$ cat config.mk
export PLATFORM = ihp-sg13g2
export DESIGN_NAME = bcd_addsub_serial
export DESIGN_NICKNAME = d
export VERILOG_FILES = /design/src/rtl/bcd_addsub_serial.sv
export SDC_FILE = /design/constraint.sdc
export NUM_CORES = 1
export LEC_CHECK = 0
export ABC_AREA = 1
export BUFFER_PORTS_ARGS = -buffer_cell sg13g2_buf_1
export CAP_MARGIN = 20
export CORE_MARGIN = 17
export CORE_UTILIZATION = 58
export CTS_BUF_LIST = sg13g2_buf_2 sg13g2_buf_4 sg13g2_buf_8
export CTS_CLUSTER_DIAMETER = 200
export DETAILED_ROUTE_END_ITERATION = 8
export PLACE_DENSITY = 0.83
export SETUP_SLACK_MARGIN = 0.5
export SYNTH_ARGS = -nofsm -noshare
export SYNTH_HDL_FRONTEND = slang
export SYNTH_SLANG_ARGS = --single-unit
$ cat constraint.sdc
create_clock -name clk -period 1.35 [get_ports clk]
set_input_delay 0.0675 -clock clk [delete_from_list [all_inputs] [get_ports clk]]
set_output_delay 0.0675 -clock clk [all_outputs]
set_load 0.05 [all_outputs]
$ cat src/rtl/bcd_addsub_serial.sv
`default_nettype none
// ============================================================================
// Module   : bcd_addsub_serial
// Brief    : Digit-serial N-digit BCD adder/subtractor. One decimal-adjusted
//            digit per clock, least-significant digit first. Subtraction is
//            done in ten's complement (nine's complement of b, carry-in 1).
//            Flags operands that contain non-decimal digits.
// Revision : 1.0 - initial release
// ============================================================================
module bcd_addsub_serial #(
    parameter int DIGITS = 4,
    parameter int CNT_W  = $clog2(DIGITS + 1)
) (
    input  logic                  clk,
    input  logic                  rst,
    input  logic                  in_valid,
    output logic                  in_ready,
    input  logic                  op_sub,
    input  logic [4*DIGITS-1:0]   a,
    input  logic [4*DIGITS-1:0]   b,
    output logic                  out_valid,
    input  logic                  out_ready,
    output logic [4*DIGITS-1:0]   sum,
    output logic                  cout,
    output logic                  err
);

    localparam int               c_W    = 4 * DIGITS;
    localparam logic [1:0]       c_IDLE = 2'd0;
    localparam logic [1:0]       c_RUN  = 2'd1;
    localparam logic [1:0]       c_DONE = 2'd2;
    localparam logic [CNT_W-1:0] c_LAST = CNT_W'(DIGITS - 1);

    logic [1:0]       r_state;
    logic [c_W-1:0]   r_a;
    logic [c_W-1:0]   r_b;
    logic [c_W-1:0]   r_acc;
    logic [CNT_W-1:0] r_cnt;
    logic             r_c;
    logic             r_sub;
    logic             r_err;
    logic [c_W-1:0]   r_sum;
    logic             r_cout;
    logic             r_err_o;
    logic             r_out_valid;
    logic             r_in_ready;

    logic [c_W-1:0]   w_b_nine;
    logic             w_err_in;
    logic [4:0]       w_r;
    logic [4:0]       w_adj;
    logic [3:0]       w_digit;
    logic             w_cnext;
    logic [c_W-1:0]   w_acc_next;

    // Nine's complement of b and detection of any digit above 9 in a or b
    always_comb begin
        w_b_nine = '0;
        w_err_in = 1'b0;
        for (int i = 0; i < DIGITS; i++) begin
            w_b_nine[4*i +: 4] = 4'd9 - b[4*i +: 4];
            if (a[4*i +: 4] > 4'd9 || b[4*i +: 4] > 4'd9)
                w_err_in = 1'b1;
        end
    end

    // Single decimal-adjust digit cell operating on the current low digits
    always_comb begin
        w_r     = {1'b0, r_a[3:0]} + {1'b0, r_b[3:0]} + {4'b0, r_c};
        w_adj   = w_r + 5'd6;
        w_digit = w_r[3:0];
        w_cnext = 1'b0;
        if (w_r > 5'd9) begin
            w_digit = w_adj[3:0];
            w_cnext = 1'b1;
        end
    end

    // New digit enters at the MSD end so the LSD ends up in bits [3:0]
    generate
        if (DIGITS == 1) begin : g_acc_one
            assign w_acc_next = w_digit;
        end else begin : g_acc_multi
            assign w_acc_next = {w_digit, r_acc[c_W-1:4]};
        end
    endgenerate

    // Control FSM, operand shift registers and registered outputs
    always_ff @(posedge clk) begin
        if (rst) begin
            r_state     <= c_IDLE;
            r_a         <= '0;
            r_b         <= '0;
            r_acc       <= '0;
            r_cnt       <= '0;
            r_c         <= 1'b0;
            r_sub       <= 1'b0;
            r_err       <= 1'b0;
            r_sum       <= '0;
            r_cout      <= 1'b0;
            r_err_o     <= 1'b0;
            r_out_valid <= 1'b0;
            r_in_ready  <= 1'b1;
        end else begin
            case (r_state)
                c_IDLE: begin
                    if (in_valid && r_in_ready) begin
                        r_a        <= a;
                        r_b        <= op_sub ? w_b_nine : b;
                        r_c        <= op_sub;
                        r_sub      <= op_sub;
                        r_err      <= w_err_in;
                        r_cnt      <= '0;
                        r_acc      <= '0;
                        r_in_ready <= 1'b0;
                        r_state    <= c_RUN;
                    end
                end
                c_RUN: begin
                    r_a   <= r_a >> 4;
                    r_b   <= r_b >> 4;
                    r_c   <= w_cnext;
                    r_acc <= w_acc_next;
                    r_cnt <= r_cnt + 1'b1;
                    if (r_cnt == c_LAST) begin
                        r_sum       <= w_acc_next;
                        r_cout      <= w_cnext ^ r_sub;
                        r_err_o     <= r_err;
                        r_out_valid <= 1'b1;
                        r_state     <= c_DONE;
                    end
                end
                c_DONE: begin
                    if (r_out_valid && out_ready) begin
                        r_out_valid <= 1'b0;
                        r_in_ready  <= 1'b1;
                        r_state     <= c_IDLE;
                    end
                end
                default: begin
                    r_state     <= c_IDLE;
                    r_out_valid <= 1'b0;
                    r_in_ready  <= 1'b1;
                end
            endcase
        end
    end

    assign in_ready  = r_in_ready;
    assign out_valid = r_out_valid;
    assign sum       = r_sum;
    assign cout      = r_cout;
    assign err       = r_err_o;

endmodule
`default_nettype wire

==> results by group, run 1 <==
Logic synthesis
  – Average cell area after synthesis: 15.6 um^2
  – Part of the Yosys area used for sequential elements: 52.8%
  – Top cells by instance count after synthesis: sg13g2_a21oi_1 (79), sg13g2_dfrbpq_1 (72), sg13g2_o21ai_1 (59)
  – Warnings from Yosys: 1
  – Multiplexer fraction of the synthesized cell area: 0%
  – Top cell type by total area after synthesis: sg13g2_dfrbpq_1
  – Top post-synthesis cells by area: sg13g2_dfrbpq_1 (53%), sg13g2_a21oi_1 (11%), sg13g2_o21ai_1 (8.0%)
  – Number of library cell types mapped by synthesis: 27
  – Largest family of logic cells by synthesized area: compound AO/OA/AOI/OAI gates
  – Most used standard cell by instance count after synthesis: sg13g2_a21oi_1
  – Fraction of the mapped netlist area in compound gates: 21.1%
  – Cell Area, Synth: 0.00668 mm^2
  – Synthesized flop and latch total: 72
  – Cells after Synth: 427
  – Post-synthesis share of cell area spent on xor and xnor gates: 2.61%
  – Simple logic cell fraction of the synthesized area: 15.8%
  – Share of Yosys cell area claimed by the top area cell type: 52.8%
  – Prevailing post-synth register cell: sg13g2_dfrbpq_1

Global routing
  – Antenna violations before repair: 0
  – Maximum number of pins on one net before global-route repair: 17

Floorplanning
  – Starting Density: 61.4%
  – Die Ht: 141 um
  – Ports placed on the boundary: 57
  – Die Span X: 141 um
  – Row count: 27

CTS
  – Htree depth: 4
  – Number of buffers created by CTS: 17
  – Number of buffers on the longest clock path: 2
  – Clock sinks: 72
  – Clock root buffer: sg13g2_buf_4

Outcome
  – Stopped at: global routing (5_1_grt)
  – Run status: stopped before the end
  – Error text reported by the tool: [ERROR DPL-0033] detailed placement checks failed during check placement.

Placed design
  – Buffers on Ports: 56
  – Post-Place Cells: 567
  – Post-place instance area: 0.00772 mm^2
  – Routability congestion estimate: 0.497
  – Sum of net half-perimeters after detailed placement: 9780 um

STA
  – Worst-path endpoint after global-route repair_timing: sum[14]$_SDFFE_PP0P_/D
  – Pin type at the end of the worst path: sequential cell input
## timing repair
| action | in CTS |
|---|---|
| pin swaps | 37 |
| setup endpoints to repair | 71 |
| resized for setup | 106 |
| hold buffers | 17 |
| setup buffers | 54 |
| endpoints found under the hold margin | 20 |
## kinds of logic after synthesis
| group | count (synthesis) |
|---|---|
| xor+xnor | 12 |
| simple gates | 127 |
| compound gates | 151 |
| flops | 72 |
| buf+inv | 64 |
| other cells | 1 |
## through the flow
stage	setup WS (ps)	hold slack (ps)
2_1_floorplan	246	196
3_5_place_dp	103	264
3_3_place_gp	132	258
4_1_cts	125	2.11
==> run 2, diff against run 1 <==
--- a/config.mk
+++ b/config.mk
@@ -9,12 +9,9 @@
 export BUFFER_PORTS_ARGS = -buffer_cell sg13g2_buf_1
 export CAP_MARGIN = 20
 export CORE_MARGIN = 17
-export CORE_UTILIZATION = 58
-export CTS_BUF_LIST = sg13g2_buf_2 sg13g2_buf_4 sg13g2_buf_8
-export CTS_CLUSTER_DIAMETER = 200
+export CORE_UTILIZATION = 40
 export DETAILED_ROUTE_END_ITERATION = 8
-export PLACE_DENSITY = 0.83
-export SETUP_SLACK_MARGIN = 0.5
+export PLACE_DENSITY_LB_ADDON = 0.15
 export SYNTH_ARGS = -nofsm -noshare
 export SYNTH_HDL_FRONTEND = slang
 export SYNTH_SLANG_ARGS = --single-unit
==> run 2 against run 1 <==
The flow now finishes, with violations (max-fanout violations). Area after synthesis is the same. Synthesized cell count stayed put.
==> results by group, run 2 <==
Layout
  – Highest-count cells in the layout ignoring fill and taps: sg13g2_buf_1 (98), sg13g2_a21oi_1 (79), sg13g2_tiehi (72), sg13g2_dfrbpq_1 (70), sg13g2_o21ai_1 (59)
  – Area added between synthesis and finish: 26.1%
  – Leading cell type in the layout, fill and taps excluded: sg13g2_buf_1
  – Share of layout cells above drive strength 1: 8.06%
  – Number of nets in the layout: 651
  – Inserted Diodes: 0
  – Non-filler cells, final: 620

STA
  – Rel. slew slack: 91.0%
  – Final worst-path cycle share: 92.0%
  – # setup viols final: 0
  – Number of hold-slack violations in the final timing report: 0
  – Clock Skew: 3.78 ps
  – Worst hold slack: 17.5 ps
  – Timing-limited maximum frequency: 805 MHz
  – Measured slew at the worst slew-check pin: 225 ps
  – RSZ-0062 raised after global routing: true
  – Pins over their fanout limit: 1
  – Post-layout minimum cycle time: 1240 ps
  – Final max-slew violation count: 0

Setup path
  – Critical Path End Type: flip-flop
  – Cell chain of the critical path: nor2_2 -> o21ai_1 -> nand2_1 -> nand2_2 -> xnor2_1 -> nand2_2 -> nand2_2 -> nand2_2 -> xnor2_1 -> nand2_1 -> a21oi_2
  – Worst path arrival time: 1450 ps
  – Worst setup slack for register-to-register paths: 110 ps
  – Required time of the worst setup path: 1560 ps
  – Worst Path Max Fanout: 4
  – Critical Setup Path Class: reg2reg
  – Stage delay of the slowest cell on the critical path: 210 ps
  – Count of buffering cells on the critical path with inverters included: 0
  – First element of the critical path: r_a[0]
  – Standard cell with the maximum stage delay on the critical path: sg13g2_dfrbpq_2
  – CP most frequent cell: sg13g2_nand2_2
  – Category of the worst setup path launch point: flip-flop
  – Cell family with the largest share of critical-path delay: simple AND/OR/NAND/NOR gates
  – Crit Reg-Reg Startpoint: r_a[0]

Floorplanning
  – Row count: 33 (+22%)
  – Die Ht: 163 um (+16%)
  – Starting Density: 41.6% (-20 points)
  – Ports placed on the boundary: 57 (unchanged)
  – Tap cells: 0
  – Die Span X: 163 um (+16%)
  – Area enclosed by the die boundary: 0.0266 mm^2
  – Core Area: 0.0160 mm^2

CTS
  – Clock root buffer: sg13g2_buf_4
  – Number of buffers created by CTS: 17 (unchanged)
  – CTS tree: done
  – Htree depth: 4 (unchanged)
  – Worst skew pair latency: 330 ps
  – Clock sinks: 72 (unchanged)
  – Number of buffers on the longest clock path: 2 (unchanged)
  – Clock-pin transition on the worst setup and hold timing paths: 30 ps

Logic synthesis
  – Top cell type by total area after synthesis: sg13g2_dfrbpq_1
  – Cells after Synth: 427 (unchanged)
  – Synthesized flop and latch total: 72 (unchanged)
  – Average cell area after synthesis: 15.6 um^2 (unchanged)
  – Prevailing post-synth register cell: sg13g2_dfrbpq_1
  – Top cells by instance count after synthesis: sg13g2_a21oi_1 (79), sg13g2_dfrbpq_1 (72), sg13g2_o21ai_1 (59)
  – Most used standard cell by instance count after synthesis: sg13g2_a21oi_1
  – Cell Area, Synth: 0.00668 mm^2 (unchanged)
  – Warnings from Yosys: 1 (unchanged)
  – Part of the Yosys area used for sequential elements: 52.8% (unchanged)
  – Top post-synthesis cells by area: sg13g2_dfrbpq_1 (53%), sg13g2_a21oi_1 (11%), sg13g2_o21ai_1 (8.0%)
  – Number of library cell types mapped by synthesis: 27 (unchanged)
  – Share of Yosys cell area claimed by the top area cell type: 52.8% (unchanged)

Worst hold path
  – Worst hold-check path type: in2reg
  – Startpoint of the worst hold path: a[2]

Power and ir drop
  – Worst IR drop on VDD: 0.00717 V
  – Leak: 505 nW
  – PD cells: 683 mW/mm^2
  – Tot Pwr: 5.75 mW

Global routing
  – Metal2 Usage GRT: 15.8%
  – Antenna violations before repair: 0
  – Via count of the first global-routing pass: 3375
  – GR Util All Layers: 6.80%
  – Metal3 track demand over resource: 11.8%
  – Maximum number of pins on one net before global-route repair: 17
  – Global route overflow: 0
  – First-pass GRT wire length: 20400 um
  – Metal4 Track Usage GR: 0%
  – Busiest layer in global routing: Metal2

Detailed routing
  – Metal2 WL: 6480 um
  – Wire length reported by the detailed router: 12600 um
  – Metal4 Routed Length: 258 um
  – Remaining number of nets flagged by the antenna check after routing: 0
  – Iteration count of the initial detailed-routing pass: 4
  – Via total after detailed routing: 3254
  – DRT iter0 DRCs: 143
  – Vias per cell: 5.25
  – Routed len/inst: 20.4 um
  – Routed length on Metal3: 5890 um
  – Number of remaining DRC errors: 0

Placed design
  – Buffers on Ports: 56 (unchanged)
  – Post-Place Cells: 575 (+1.4%)
  – Routability congestion estimate: 0.530 (+6.7%)
  – Sum of net half-perimeters after detailed placement: 9850 um (+0.73%)

Outcome
  – Run status: finished, violations left
  – Failing checks: max-fanout violations

Job
  – Max-cap violation count: 0
run 2: cells by family (layout without fill, tap and decap cells):
family,Yosys count,after routing,share of synthesized area (%)
AND/OR/NAND/NOR,127,127,15.8
flip-flops,72,72,52.8
buffers and inverters,64,186,7.50
AO/OA/AOI/OAI,151,151,21.1
XOR/XNOR,12,12,2.61
other,1,72,0.109
run 2: path summary, 6_finish.rpt:
kind	depth (start not counted)	end
worst min-delay path	4	r_a[2]
worst max register to register	11	r_acc[13]
worst min register to register	2	sum[1]
worst max-delay path	11	r_acc[13]
run 2: what timing repair did:
| item | CTS | global route |
|---|---|---|
| setup buffers | 0 | 5 |
| endpoints found under the setup margin | 0 | 17 |
| hold endpoints to repair | 19 | 0 |
| resized for setup | 0 | 8 |
| hold buffers | 15 | 0 |
run 2: area by class of cell:
type	count	area [um^2]
clock buffer	17	392
clock inverter	8	43.5
fill	973	7630
inverter	39	225
multi-input combinational	290	2640
sequential	72	3530
tie	72	523
timing repair buffer	122	1060
run 2: per-stage QoR:
step | instance area (um^2) | util (%) | setup TNS, ps | worst slack [ps]
after floorplan | 7190 | - | 0 | 210
after global placement | 7670 | 47.8 | 0 | 68.3
after detailed placement | 7670 | 47.8 | 0 | 68.3
after CTS | 8350 | 52.0 | 0 | 51.1
after global routing | 8420 | 52.5 | -11.0 | -8.72
final | 8420 | 52.5 | 0 | 108
run 2: power breakdown:
| part | switching (mW) | internal [mW] |
|---|---|---|
| combinational | 0.613 | 0.361 |
| clock | 0.581 | 0.909 |
| sequential | 0.0946 | 3.19 |
run 2: tightest hold or removal path, cell delays in order:
cell,delay [ps]
sg13g2_buf_1,60
sg13g2_nor2b_1,70
sg13g2_a21oi_1,50
sg13g2_a21oi_1,60
run 2: layer usage:
| layer | vias up | share of wire (%) |
|---|---|---|
| Metal5 | - | 0.10 |
| Metal4 | 3 | 2.0 |
| Metal3 | 44 | 47 |
| Metal2 | 1412 | 51 |
| Metal1 | 1795 | - |
Note: power is estimated with default switching activity, not from simulation.
